$ cat src/rtl/conv_result_buffer.sv
`default_nettype none
// ============================================================================
// Module      : conv_result_buffer
// Description : Captures CH conv result lanes at scan-timed ticks into an
//               OUT_H x OUT_W map, then streams the map out over valid/ready.
// Revision    : 1.0 - initial release
// ============================================================================
module conv_result_buffer #(
    parameter int DW        = 8,
    parameter int CH        = 3,
    parameter int OUT_W     = 6,
    parameter int OUT_H     = 6,
    parameter int ROW_PITCH = 8,
    parameter int START_OFS = 20
) (
    input  logic              clk,
    input  logic              rst_n,
    input  logic              start,
    input  logic              clear,
    input  logic              en,
    input  logic [CH*DW-1:0]  ans_bus,
    output logic [CH*DW-1:0]  last_reg,
    output logic              cap_pulse,
    output logic              busy,
    output logic              rd_valid,
    input  logic              rd_ready,
    output logic [CH*DW-1:0]  rd_data,
    output logic              rd_last,
    output logic              done
);

    localparam int c_DEPTH = OUT_W * OUT_H;
    localparam int c_AW    = (c_DEPTH > 1) ? $clog2(c_DEPTH + 1) : 1;
    localparam int c_RW    = (OUT_H > 1) ? $clog2(OUT_H + 1) : 1;
    localparam int c_CW    = (OUT_W > 1) ? $clog2(OUT_W) : 1;
    localparam int c_TW    = $clog2(START_OFS + OUT_H * ROW_PITCH + 1);

    localparam logic [1:0] c_IDLE  = 2'd0;
    localparam logic [1:0] c_SCAN  = 2'd1;
    localparam logic [1:0] c_DRAIN = 2'd2;

    generate
        if (ROW_PITCH < OUT_W) begin : g_pitch_check
            $error("conv_result_buffer: ROW_PITCH must be >= OUT_W");
        end
    endgenerate

    logic [1:0]         r_state;
    logic [c_TW-1:0]    r_tick;
    logic [c_TW-1:0]    r_target;
    logic [c_RW-1:0]    r_row;
    logic [c_CW-1:0]    r_col;
    logic [c_AW-1:0]    r_wr_addr;
    logic [c_AW-1:0]    r_rd_addr;
    logic [CH*DW-1:0]   r_last_reg;
    logic               r_done;
    logic [CH*DW-1:0]   r_mem [c_DEPTH];

    logic w_capture;
    logic w_row_end;
    logic w_frame_end;
    logic w_accept;
    logic w_accept_last;

    // r_target tracks START_OFS + row*ROW_PITCH + col incrementally
    assign w_capture     = (r_state == c_SCAN) && en && !clear && (r_tick == r_target);
    assign w_row_end     = (r_col == c_CW'(OUT_W - 1));
    assign w_frame_end   = w_row_end && (r_row == c_RW'(OUT_H - 1));
    assign w_accept      = (r_state == c_DRAIN) && rd_ready;
    assign w_accept_last = w_accept && (r_rd_addr == c_AW'(c_DEPTH - 1));

    always_ff @(posedge clk or negedge rst_n) begin
        if (!rst_n) begin
            r_state    <= c_IDLE;
            r_tick     <= '0;
            r_target   <= '0;
            r_row      <= '0;
            r_col      <= '0;
            r_wr_addr  <= '0;
            r_rd_addr  <= '0;
            r_last_reg <= '0;
            r_done     <= 1'b0;
        end else begin
            r_done <= 1'b0;
            if (clear) begin
                r_state   <= c_IDLE;
                r_tick    <= '0;
                r_target  <= '0;
                r_row     <= '0;
                r_col     <= '0;
                r_wr_addr <= '0;
                r_rd_addr <= '0;
            end else begin
                case (r_state)
                    c_IDLE: begin
                        if (start) begin
                            r_state   <= c_SCAN;
                            r_tick    <= '0;
                            r_target  <= c_TW'(START_OFS);
                            r_row     <= '0;
                            r_col     <= '0;
                            r_wr_addr <= '0;
                        end
                    end
                    c_SCAN: begin
                        if (en) begin
                            r_tick <= r_tick + c_TW'(1);
                        end
                        if (w_capture) begin
                            r_last_reg <= ans_bus;
                            r_wr_addr  <= r_wr_addr + c_AW'(1);
                            if (w_row_end) begin
                                r_col    <= '0;
                                r_row    <= r_row + c_RW'(1);
                                r_target <= r_target + c_TW'(ROW_PITCH - OUT_W + 1);
                            end else begin
                                r_col    <= r_col + c_CW'(1);
                                r_target <= r_target + c_TW'(1);
                            end
                            if (w_frame_end) begin
                                r_state   <= c_DRAIN;
                                r_rd_addr <= '0;
                            end
                        end
                    end
                    c_DRAIN: begin
                        if (w_accept_last) begin
                            r_state   <= c_IDLE;
                            r_rd_addr <= '0;
                            r_done    <= 1'b1;
                        end else if (w_accept) begin
                            r_rd_addr <= r_rd_addr + c_AW'(1);
                        end
                    end
                    default: begin
                        r_state <= c_IDLE;
                    end
                endcase
            end
        end
    end

    // Map storage carries no reset so it can map onto plain RAM
    always_ff @(posedge clk) begin
        if (w_capture) begin
            r_mem[r_wr_addr] <= ans_bus;
        end
    end

    assign last_reg  = r_last_reg;
    assign cap_pulse = w_capture;
    assign busy      = (r_state != c_IDLE);
    assign rd_valid  = (r_state == c_DRAIN);
    assign rd_data   = r_mem[r_rd_addr];
    assign rd_last   = (r_state == c_DRAIN) && (r_rd_addr == c_AW'(c_DEPTH - 1));
    assign done      = r_done;

endmodule
`default_nettype wire

$ cat config.mk
export PLATFORM = ihp-sg13g2
export DESIGN_NAME = conv_result_buffer
export DESIGN_NICKNAME = d
export VERILOG_FILES = /design/src/rtl/conv_result_buffer.sv
export SDC_FILE = /design/constraint.sdc
export NUM_CORES = 1
export LEC_CHECK = 0
export ABC_AREA = 1
export BUFFER_PORTS_ARGS = -buffer_cell sg13g2_buf_4
export CORE_MARGIN = 22
export CORE_UTILIZATION = 68
export CTS_BUF_LIST = sg13g2_buf_8
export CTS_CLUSTER_SIZE = 6
export DETAILED_ROUTE_END_ITERATION = 6
export PLACE_DENSITY = 0.85
export SLEW_MARGIN = 25
export SYNTH_ARGS = -nofsm -noshare
export SYNTH_HDL_FRONTEND = slang
export SYNTH_SLANG_ARGS = --single-unit
$ cat constraint.sdc
create_clock -name clk -period 3.8 [get_ports clk]
set_input_delay 0.57 -clock clk [delete_from_list [all_inputs] [get_ports clk]]
set_output_delay 0.57 -clock clk [all_outputs]
set_load 0.02 [all_outputs]
==> flow_results.xml, run 1 <==
<?xml version="1.0" encoding="UTF-8"?>
<metrics>
  <group name="outcome">
    <metric name="status" unit="">finished with violations</metric>
    <metric name="violations" unit="">fanout limit</metric>
  </group>
  <group name="route">
    <metric name="remaining_drcs" unit="">0</metric>
    <metric name="drt-wirelength-per-cell" unit="µm">26.3</metric>
    <metric name="detail-route-antenna-nets" unit="">0</metric>
    <metric name="metal4WireLength" unit="mm">15.5</metric>
    <metric name="drt-pass1-iter-count" unit="">6</metric>
    <metric name="routed-wl-metal3" unit="mm">76.1</metric>
    <metric name="sum_of_routed_wire_length_over_all_layers" unit="mm">177</metric>
    <metric name="dr.first_iter.drc_count" unit="">2912</metric>
    <metric name="via_density" unit="">5.95</metric>
    <metric name="route.vias.total" unit="">40011</metric>
    <metric name="drt-metal2-wl" unit="mm">84.7</metric>
  </group>
  <group name="timing">
    <metric name="post-route-period-util" unit="%">92.6</metric>
    <metric name="report.final.setup_viol" unit="">0</metric>
    <metric name="timing_max_transition_violations_final" unit="">0</metric>
    <metric name="final.hold.worst_slack" unit="ns">0.267</metric>
    <metric name="setup_tns_after_final_layout" unit="ns">0</metric>
    <metric name="hold_viol" unit="">0</metric>
    <metric name="slew_headroom" unit="%">75.1</metric>
    <metric name="grt_setup_unrepaired" unit="">no</metric>
    <metric name="post-route-min-period" unit="ns">3.52</metric>
    <metric name="max_clk_rate" unit="MHz">284</metric>
    <metric name="slew_at_the_pin_closest_to_its_max_slew_limit" unit="ns">0.625</metric>
    <metric name="finClkSkew" unit="ns">0.0133</metric>
    <metric name="fanout_violations" unit="">2</metric>
  </group>
  <group name="worst_setup_path">
    <metric name="timing.critical_path.from" unit="">r_rd_addr[1]</metric>
    <metric name="crit_fanout" unit="">8</metric>
    <metric name="setup.worst_path.class" unit="">flop to primary output</metric>
    <metric name="worst-endpoint-arrival" unit="ns">2.95</metric>
    <metric name="startpoint_of_the_worst_slack_reg_to_reg_timing_path" unit="">r_state[0]</metric>
    <metric name="timing.critical_path.from_type" unit="">flop</metric>
    <metric name="cp.required" unit="ns">3.23</metric>
    <metric name="crit_path_end_kind" unit="">primary output</metric>
  </group>
  <group name="grt">
    <metric name="antenna_found_initial" unit="">0</metric>
    <metric name="global_route_wire_length_before_repair" unit="mm">269</metric>
    <metric name="grt_max_degree" unit="">17</metric>
    <metric name="grt_usage" unit="%">14.5</metric>
    <metric name="grt_overflow" unit="">0</metric>
    <metric name="first_global_vias" unit="">38090</metric>
  </group>
  <group name="clocking">
    <metric name="post_cts.resized_instances" unit="">0</metric>
    <metric name="post-cts-setup-buffer-count" unit="">0</metric>
    <metric name="cts_tree" unit="">built</metric>
    <metric name="clkSinkCount" unit="">923</metric>
    <metric name="clkSlewWorstSetupHoldPaths" unit="ns">0.03</metric>
    <metric name="clock_tree.htree_level_count" unit="">5</metric>
    <metric name="clock_path_buffers" unit="">4</metric>
    <metric name="clkLatencyLatePin" unit="ns">0.45</metric>
    <metric name="cts.hold.buffers_added" unit="">0</metric>
    <metric name="root_buffer" unit="">buf_8</metric>
    <metric name="number_of_cts_inserted_buffers" unit="">203</metric>
  </group>
  <group name="placed_design">
    <metric name="place.detailed.hpwl" unit="mm">135</metric>
    <metric name="placement.cell_area" unit="µm²">89300</metric>
    <metric name="buffer_ports.inserted" unit="">82</metric>
    <metric name="dp_cells" unit="">6513</metric>
    <metric name="gp_congestion" unit="">0.509</metric>
  </group>
  <group name="synthesis">
    <metric name="synth_most_common_cell" unit="">nand2_1</metric>
    <metric name="ys_warn_count" unit="">1</metric>
    <metric name="synth.largest_area_cell" unit="">dfrbpq_1</metric>
    <metric name="synth_area" unit="µm²">83800</metric>
    <metric name="synth_seq_area_share" unit="%">54.0</metric>
    <metric name="postSynth.topFlopCell" unit="">dfrbpq_1</metric>
    <metric name="syn-mean-instance-area" unit="µm²">15.5</metric>
    <metric name="area_share_of_the_largest_cell_type_after_synthesis" unit="%">54.0</metric>
    <metric name="post_synthesis_cell_type_count" unit="">32</metric>
    <metric name="yosys_register_bits" unit="">923</metric>
    <metric name="syn_inst" unit="">5388</metric>
    <metric name="yosys-top-cells-area" unit="">dfrbpq_1 (54%), o21ai_1 (12%), nand2_1 (9.8%), inv_1 (4.9%), a21oi_1 (4.1%)</metric>
    <metric name="synth.top_cells.by_count" unit="">nand2_1 (1127), o21ai_1 (1077), dfrbpq_1 (923)</metric>
  </group>
  <group name="floorplanning">
    <metric name="die_width" unit="µm">395</metric>
    <metric name="num_io_pins" unit="">83</metric>
    <metric name="tapCellCount" unit="">0</metric>
    <metric name="rows" unit="">92</metric>
    <metric name="core" unit="µm²">122000</metric>
    <metric name="initial_utilization" unit="%">68.7</metric>
    <metric name="die_area" unit="µm²">156000</metric>
    <metric name="fp.dieH" unit="µm">395</metric>
  </group>
  <group name="worst_hold_path">
    <metric name="hold_path_startpoint" unit="">clear</metric>
    <metric name="hp-class" unit="">input port to flop</metric>
  </group>
  <group name="power_and_ir_drop">
    <metric name="leakage" unit="nW">2290</metric>
    <metric name="cellPowerDensity" unit="nW/µm²">261</metric>
    <metric name="power.ir.vdd_worst" unit="V">0.00819</metric>
  </group>
  <group name="cells_and_area">
    <metric name="final_cell_area" unit="µm²">94300</metric>
    <metric name="fillers" unit="">5158</metric>
    <metric name="largest_register_ffs" unit="">864</metric>
    <metric name="finalNetCount" unit="">6748</metric>
    <metric name="final-instance-count-excl-fill" unit="">6724</metric>
    <metric name="flow.area_growth_from_synthesis" unit="%">12.5</metric>
    <metric name="utilization" unit="%">77.2</metric>
    <metric name="drive_above_1_share" unit="%">5.47</metric>
  </group>
  <group name="job">
    <metric name="maxCapViolations" unit="">0</metric>
  </group>
</metrics>
[placed cells by master, fill, tap and decap left out, drive strengths merged, types with 25 or more instances in the layout]
cell,Yosys,layout
nor3,25,25
nor2,78,78
a22oi,57,57
dfrbpq,923,923
a21oi,382,382
buf,464,935
tiehi,1,864
nand2b,95,95
o21ai,1077,1077
nand2,1139,1139
inv,753,754
nand3,323,323
[path summary, 6_finish.rpt]
path                       cells past startpoint  slack (ns)            to
setup / recovery                              12        0.28    rd_data[1]
hold / removal                                 2        0.27          done
setup reg to reg                              12        1.09  r_mem[7][20]
hold reg to reg                                2        0.29  r_mem[23][1]
max in group asynchronous                      4        2.61  r_rd_addr[0]
min in group asynchronous                      1        0.34   last_reg[6]
[power breakdown]
part	switching (mW)	internal, mW	total (mW)
registers	0.173	12.9	13.1
clock network	2.68	4.04	6.72
logic	3.19	1.58	4.77
total	6.04	18.5	24.6
[routing by layer]
| metal | global-route usage [%] | up-vias | part of all wire (%) |
|---|---|---|---|
| Metal1 | - | 19863 | - |
| Metal4 | 1.09 | 30 | 8.8 |
| Metal2 | 36.0 | 18126 | 48 |
| Metal5 | 0.0590 | - | 0.20 |
| Metal3 | 22.4 | 1992 | 43 |
[layout make-up]
cell class / count / area [µm²] / share of cell area, %
Antenna cell: 1 / 5.44 / 0.00577
Clock buffer: 209 / 4930 / 5.23
Clock inverter: 1 / 5.44 / 0.00577
Inverter: 753 / 4100 / 4.35
Multi-Input combinational cell: 3247 / 27800 / 29.5
Sequential cell: 923 / 45200 / 48.0
Tie cell: 864 / 6270 / 6.65
Timing Repair Buffer: 726 / 5950 / 6.31
[critical path, stage by stage (launching register included)]
cell and delay, ns:
dfrbpq_1 0.26, buf_1 0.18, nand2_1 0.35, inv_1 0.32, buf_2 0.21, buf_1 0.20, buf_1 0.20, a21oi_1 0.10
nand3_1 0.06, a21oi_1 0.06, nor3_1 0.12, a21o_1 0.26, buf_4 0.17
[cell families after synthesis]
family,synth area share [%]
simple gates,16.0
compound gates,17.0
buf+inv,12.8
flops,54.0
xor+xnor,0.173
other cells,0.00866
[through the flow]
step | power (mW) | worst slack, ns
after detailed placement | 17.8 | 0.775
after global placement | 17.7 | 0.848
final | 24.6 | 0.279
after global routing | 25.4 | 0.0936
after CTS | 24.5 | 0.298
after floorplan | 16.0 | 1.97
Power figures use the tool's default switching activity.
==> inputs of run 2 (changes only) <==
CTS_CLUSTER_DIAMETER = 40   (was not set)
REMOVE_ABC_BUFFERS = 1   (was not set)
==> run 2 against run 1 <==
- the flow still finishes with violations (fanout limit)
- die area unchanged
- global-route usage is essentially flat
- clock skew grew 0.00071 ns
- sequential power is essentially flat
- final area is 1.2% higher
- non-clock buffer count fell by 7
- critical path type unchanged
==> flow_results.xml, run 2 (synthesis gave the netlist of run 1 again) <==
<?xml version="1.0" encoding="UTF-8"?>
<metrics>
  <group name="timing">
    <metric name="post-route-period-util" unit="%">89.1</metric>
    <metric name="hold_viol" unit="">0</metric>
    <metric name="report.final.setup_viol" unit="">0</metric>
    <metric name="fanout_violations" unit="">1</metric>
    <metric name="grt_setup_unrepaired" unit="">no</metric>
    <metric name="layout_setup_ws" unit="ns">0.413</metric>
    <metric name="max_clk_rate" unit="MHz">295</metric>
    <metric name="slew_at_the_pin_closest_to_its_max_slew_limit" unit="ns">0.512</metric>
    <metric name="finClkSkew" unit="ns">0.0140</metric>
    <metric name="timing_max_transition_violations_final" unit="">0</metric>
    <metric name="slew_headroom" unit="%">79.6</metric>
    <metric name="post-route-min-period" unit="ns">3.39</metric>
  </group>
  <group name="placed_design">
    <metric name="dp_cells" unit="">6506</metric>
    <metric name="place.detailed.hpwl" unit="mm">132</metric>
    <metric name="gp_congestion" unit="">0.500</metric>
    <metric name="dp_slack" unit="ns">0.982</metric>
    <metric name="buffer_ports.inserted" unit="">82</metric>
  </group>
  <group name="floorplanning">
    <metric name="tapCellCount" unit="">0</metric>
    <metric name="die_width" unit="µm">395</metric>
    <metric name="core" unit="µm²">122000</metric>
    <metric name="initial_utilization" unit="%">68.7</metric>
    <metric name="fp.dieH" unit="µm">395</metric>
    <metric name="die_area" unit="µm²">156000</metric>
    <metric name="num_io_pins" unit="">83</metric>
    <metric name="rows" unit="">92</metric>
  </group>
  <group name="clocking">
    <metric name="number_of_cts_inserted_buffers" unit="">222</metric>
    <metric name="clkSlewWorstSetupHoldPaths" unit="ns">0.03</metric>
    <metric name="clock_path_buffers" unit="">4</metric>
    <metric name="cts.hold.buffers_added" unit="">0</metric>
    <metric name="post-cts-setup-buffer-count" unit="">0</metric>
    <metric name="clock_tree.htree_level_count" unit="">5</metric>
    <metric name="root_buffer" unit="">buf_8</metric>
    <metric name="cts_tree" unit="">built</metric>
    <metric name="post_cts.resized_instances" unit="">0</metric>
    <metric name="clkLatencyLatePin" unit="ns">0.45</metric>
    <metric name="clkSinkCount" unit="">923</metric>
  </group>
  <group name="cells_and_area">
    <metric name="seqCellArea" unit="µm²">45200</metric>
    <metric name="layout.cells.most_common_list" unit="">nand2_1 (1127), o21ai_1 (1077), dfrbpq_1 (923)</metric>
    <metric name="layout.cells.most_common" unit="">nand2_1</metric>
    <metric name="finalNetCount" unit="">6760</metric>
    <metric name="flow.area_growth_from_synthesis" unit="%">13.9</metric>
    <metric name="multi_input_comb_area" unit="µm²">27800</metric>
    <metric name="drive_above_1_share" unit="%">6.36</metric>
    <metric name="final-instance-count-excl-fill" unit="">6811</metric>
    <metric name="fillers" unit="">5086</metric>
    <metric name="antennaDiodeCount" unit="">0</metric>
    <metric name="largest_register_ffs" unit="">864</metric>
  </group>
  <group name="route">
    <metric name="via_density" unit="">5.90</metric>
    <metric name="detail-route-antenna-nets" unit="">0</metric>
    <metric name="drt-pass1-iter-count" unit="">5</metric>
    <metric name="remaining_drcs" unit="">0</metric>
    <metric name="sum_of_routed_wire_length_over_all_layers" unit="mm">177</metric>
    <metric name="dr.first_iter.drc_count" unit="">2933</metric>
    <metric name="route.vias.total" unit="">40170</metric>
    <metric name="drt-wirelength-per-cell" unit="µm">26.0</metric>
  </group>
  <group name="grt">
    <metric name="grt_usage" unit="%">14.5</metric>
    <metric name="grt_max_degree" unit="">17</metric>
    <metric name="grt_overflow" unit="">0</metric>
    <metric name="antenna_found_initial" unit="">0</metric>
    <metric name="grt-busiest-layer" unit="">Metal2</metric>
    <metric name="gr-usage-metal4" unit="%">1.35</metric>
    <metric name="grtUsagemetal3" unit="%">22.5</metric>
    <metric name="global_route_wire_length_before_repair" unit="mm">271</metric>
    <metric name="grt.metal2_usage" unit="%">35.7</metric>
    <metric name="first_global_vias" unit="">38927</metric>
  </group>
  <group name="worst_setup_path">
    <metric name="crit_fanout" unit="">8</metric>
    <metric name="crit_path_end_kind" unit="">primary output</metric>
    <metric name="cp.required" unit="ns">3.23</metric>
    <metric name="startpoint_of_the_worst_slack_reg_to_reg_timing_path" unit="">r_target[0]</metric>
    <metric name="setup.worst_path.class" unit="">flop to primary output</metric>
    <metric name="worst-endpoint-arrival" unit="ns">2.82</metric>
    <metric name="timing.critical_path.from_type" unit="">flop</metric>
    <metric name="timing.critical_path.from" unit="">r_rd_addr[0]</metric>
  </group>
  <group name="worst_hold_path">
    <metric name="hp-class" unit="">input port to flop</metric>
    <metric name="hold_path_startpoint" unit="">clear</metric>
  </group>
  <group name="outcome">
    <metric name="violations" unit="">fanout limit</metric>
    <metric name="status" unit="">finished with violations</metric>
  </group>
  <group name="power_and_ir_drop">
    <metric name="power.ir.vdd_worst" unit="V">0.00975</metric>
    <metric name="cellPowerDensity" unit="nW/µm²">268</metric>
    <metric name="leakage" unit="nW">2250</metric>
  </group>
  <group name="job">
    <metric name="maxCapViolations" unit="">0</metric>
  </group>
</metrics>
==> run 2: cell count changes in the layout (fill, tap and decap cells not counted) <==
cell and change:
buf_4 +3, inv_4 +3, buf_8 +35, buf_1 -16, inv_2 +18, antennanp -1
inv_1 +39, buf_2 +6
==> run 2: area by class of cell <==
| class | instances | area share [%] |
|---|---|---|
| Inverter | 753 | 4.30 |
| Clock buffer | 244 | 6.03 |
| Multi-Input combinational cell | 3247 | 29.1 |
| Timing Repair Buffer | 719 | 6.21 |
| Tie cell | 864 | 6.57 |
| Clock inverter | 61 | 0.399 |
| Sequential cell | 923 | 47.4 |
==> run 2: worst max-delay path: stages, from the launching register on <==
cell      delay [ns]
dfrbpq_1        0.31
buf_1           0.21
buf_1           0.17
buf_1           0.16
buf_1           0.18
buf_1           0.23
buf_1           0.22
buf_1           0.18
a21oi_1         0.09
o21ai_1         0.06
nand3_1         0.09
nand3_1         0.05
nand3_1         0.14
a21o_1          0.18
buf_4           0.10
==> run 2: report_power, final <==
group	internal (mW)	switching (mW)
combinational	1.58	3.21
sequential	12.9	0.181
clock	4.77	2.92
total	19.3	6.30
==> run 2: path summary, 6_finish.rpt <==
kind                       slack (ns)             to  cells past startpoint
min in group asynchronous        0.34           done                      1
max in group asynchronous        2.69   last_reg[12]                      4
setup reg to reg                 1.36   r_mem[11][3]                     14
setup / recovery                 0.41     rd_data[3]                     14
hold / removal                   0.27           done                      2
hold reg to reg                  0.29  r_mem[21][14]                      2
==> run 2: per-stage QoR <==
step	utilization [%]	instance area [µm²]	power, mW	hold WS [ns]	setup TNS [ns]
6_report	78.2	95400	25.6	0.266	0
5_1_grt	78.2	95400	26.4	0.196	0
4_1_cts	78.2	95400	25.5	0.208	0
3_5_place_dp	73.2	89300	17.9	0.279	0
3_3_place_gp	73.2	89300	17.7	0.275	0
2_1_floorplan	-	83400	16.4	0.266	-146.85
==> run 2: layer usage <==
layer | part of all wire, % | wire length, µm
Metal2 | 49 | 87400
Metal3 | 43 | 75500
Metal4 | 7.8 | 13800
Metal5 | 0.16 | 284
==> inputs of run 3 (changes only) <==
CORE_UTILIZATION = 55   (was 68)
PLACE_DENSITY = 0.7   (was 0.85)
==> run 3 against run 2 <==
- the flow still finishes with violations (fanout limit)
- non-clock buffer count fell by 2
- power rose by 3.0%
- cell count rose by 0.72%
- via count fell by 3.3%
- core utilization fell by 15 points
- clock power rose by 9.6%
- die area rose by 21%
- combinational power barely moved
- global-route usage fell by 2.5 points
- flip-flop and latch count did not move
- largest power group unchanged
- highest routed layer unchanged
==> flow_results.xml, run 3 (synthesis gave the netlist of run 1 again) <==
<?xml version="1.0" encoding="UTF-8"?>
<metrics>
  <group name="timing">
    <metric name="report.final.setup_viol" unit="">0</metric>
    <metric name="final.hold.worst_slack" unit="ns">0.248</metric>
    <metric name="max_clk_rate" unit="MHz">294</metric>
    <metric name="hold_viol" unit="">0</metric>
    <metric name="slew_headroom" unit="%">72.1</metric>
    <metric name="fanout_violations" unit="">1</metric>
    <metric name="finClkSkew" unit="ns">0.0332</metric>
    <metric name="grt_setup_unrepaired" unit="">no</metric>
    <metric name="post-route-period-util" unit="%">89.5</metric>
    <metric name="slew_at_the_pin_closest_to_its_max_slew_limit" unit="ns">0.699</metric>
    <metric name="post-route-min-period" unit="ns">3.40</metric>
    <metric name="timing_max_transition_violations_final" unit="">0</metric>
  </group>
  <group name="worst_setup_path">
    <metric name="path_buf_inv" unit="">6</metric>
    <metric name="crit_fanout" unit="">8</metric>
    <metric name="worst_path_dominant_cell_family" unit="">buffers and inverters</metric>
    <metric name="setup.worst_path.class" unit="">flop to primary output</metric>
    <metric name="cp_common_cell" unit="">buf_1</metric>
    <metric name="cell_chain_of_the_critical_path" unit="">buf_1 -&gt; nand2_1 -&gt; inv_1 -&gt; buf_2 -&gt; buf_1 -&gt; buf_1 -&gt; a21oi_1 -&gt; nand3_1 -&gt; a21oi_1 -&gt; nor3_1 -&gt; a21o_1 -&gt; buf_4</metric>
    <metric name="critical_path.max_stage_delay" unit="ns">0.33</metric>
    <metric name="cp.required" unit="ns">3.23</metric>
    <metric name="worst-endpoint-arrival" unit="ns">2.83</metric>
    <metric name="worst_path_max_delay_cell" unit="">nor3_1</metric>
    <metric name="timing.critical_path.from_type" unit="">flop</metric>
    <metric name="crit_path_end_kind" unit="">primary output</metric>
  </group>
  <group name="grt">
    <metric name="grt_max_degree" unit="">17</metric>
    <metric name="grt_usage" unit="%">12.1</metric>
    <metric name="global_route_wire_length_before_repair" unit="mm">271</metric>
    <metric name="grt_overflow" unit="">0</metric>
    <metric name="first_global_vias" unit="">38314</metric>
    <metric name="antenna_found_initial" unit="">0</metric>
  </group>
  <group name="floorplanning">
    <metric name="tapCellCount" unit="">0</metric>
    <metric name="num_io_pins" unit="">83</metric>
    <metric name="fp.dieH" unit="µm">434</metric>
    <metric name="die_area" unit="µm²">189000</metric>
    <metric name="initial_utilization" unit="%">55.2</metric>
    <metric name="rows" unit="">103</metric>
    <metric name="core" unit="µm²">152000</metric>
    <metric name="die_width" unit="µm">434</metric>
  </group>
  <group name="cells_and_area">
    <metric name="layout.cells.most_common" unit="">nand2_1</metric>
    <metric name="drive_above_1_share" unit="%">7.14</metric>
    <metric name="antennaDiodeCount" unit="">0</metric>
    <metric name="largest_register_ffs" unit="">864</metric>
    <metric name="utilization" unit="%">63.4</metric>
    <metric name="layout.cells.most_common_list" unit="">nand2_1 (1127), o21ai_1 (1077), dfrbpq_1 (923)</metric>
    <metric name="seqCellArea" unit="µm²">45200</metric>
    <metric name="finalNetCount" unit="">6779</metric>
    <metric name="multi_input_comb_area" unit="µm²">27800</metric>
    <metric name="flow.area_growth_from_synthesis" unit="%">14.9</metric>
    <metric name="fillers" unit="">7882</metric>
  </group>
  <group name="route">
    <metric name="drt-wirelength-per-cell" unit="µm">26.1</metric>
    <metric name="remaining_drcs" unit="">0</metric>
    <metric name="metal4WireLength" unit="mm">6.65</metric>
    <metric name="drt-pass1-iter-count" unit="">5</metric>
    <metric name="drt-metal2-wl" unit="mm">92.0</metric>
    <metric name="route.vias.total" unit="">38855</metric>
    <metric name="dr.first_iter.drc_count" unit="">2310</metric>
    <metric name="detail-route-antenna-nets" unit="">0</metric>
    <metric name="sum_of_routed_wire_length_over_all_layers" unit="mm">179</metric>
    <metric name="routed-wl-metal3" unit="mm">80.2</metric>
    <metric name="via_density" unit="">5.66</metric>
  </group>
  <group name="clocking">
    <metric name="root_buffer" unit="">buf_8</metric>
    <metric name="post-cts-setup-buffer-count" unit="">0</metric>
    <metric name="clkSlewWorstSetupHoldPaths" unit="ns">0.03</metric>
    <metric name="clkLatencyLatePin" unit="ns">0.47</metric>
    <metric name="number_of_cts_inserted_buffers" unit="">243</metric>
    <metric name="clock_tree.htree_level_count" unit="">5</metric>
    <metric name="post_cts.resized_instances" unit="">0</metric>
    <metric name="cts_tree" unit="">built</metric>
    <metric name="cts.hold.buffers_added" unit="">0</metric>
    <metric name="clkSinkCount" unit="">923</metric>
    <metric name="clock_path_buffers" unit="">4</metric>
  </group>
  <group name="job">
    <metric name="maxCapViolations" unit="">0</metric>
  </group>
  <group name="power_and_ir_drop">
    <metric name="cellPowerDensity" unit="nW/µm²">274</metric>
    <metric name="power.ir.vdd_worst" unit="V">0.00765</metric>
    <metric name="leakage" unit="nW">3960</metric>
    <metric name="design_power_total" unit="mW">26.3</metric>
  </group>
  <group name="placed_design">
    <metric name="gp_congestion" unit="">0.490</metric>
    <metric name="buffer_ports.inserted" unit="">82</metric>
    <metric name="place.detailed.hpwl" unit="mm">137</metric>
  </group>
  <group name="worst_hold_path">
    <metric name="hp-class" unit="">input port to flop</metric>
  </group>
  <group name="outcome">
    <metric name="status" unit="">finished with violations</metric>
    <metric name="violations" unit="">fanout limit</metric>
  </group>
</metrics>
==> run 3: cell types whose count changed in the layout (fill, tap and decap cells not counted), sizes merged <==
cell and change:
inv +25, buf +24
==> run 3: worst paths after layout <==
kind	start	to	slack, ns	depth (start not counted)
worst max-delay path	r_rd_addr[1]	rd_data[2]	0.40	12
worst max register to register	r_target[0]	r_mem[1][13]	1.13	13
max in group asynchronous	rst_n	last_reg[2]	2.63	4
worst min register to register	r_mem[21][12]	r_mem[21][12]	0.28	2
worst min-delay path	clear	done	0.25	2
min in group asynchronous	rst_n	r_state[1]	0.32	1
==> run 3: power breakdown <==
part | internal (mW) | total, mW | switching (mW)
logic | 1.58 | 4.80 | 3.22
registers | 12.9 | 13.1 | 0.179
clock network | 5.31 | 8.43 | 3.12
==> run 3: area by class of cell <==
type                       instances  share of cell area [%]
clock inverter                    86                   0.602
timing repair buffer             717                    6.12
inverter                         753                    4.27
clock buffer                     270                    6.62
sequential                       923                    47.0
tie                              864                    6.52
multi-input combinational       3247                    28.9
==> run 3: routing by layer <==
metal,up-vias,part of all wire [%],global-route usage (%)
Metal5,-,0.039,0
Metal4,12,3.7,0.194
Metal3,982,45,19.7
Metal2,17831,51,29.2
Metal1,20030,-,-
==> run 3: worst register-to-register path, stage by stage, from the launching register on <==
cell and delay, ns:
dfrbpq_1 0.22, inv_2 0.05, nor2_1 0.03, nor2_1 0.08, nand2_1 0.06, nor2_1 0.07, nand3_1 0.22, nor2_2 0.10
nand3_1 0.57, nor2_2 0.53, buf_1 0.22, buf_1 0.19, nand2_1 0.09, o21ai_1 0.06
==> run 3: stage by stage <==
step                std cells  setup slack, ns  area, µm²  TNS [ns]
CTS                      6860            0.192      96200         0
finish                   6860            0.398      96200         0
floorplan                5787            -5.26      83400   -146.85
global route             6860           0.0739      96200         0
global placement         6504            0.846      89300         0
detailed placement       6504            0.785      89300         0
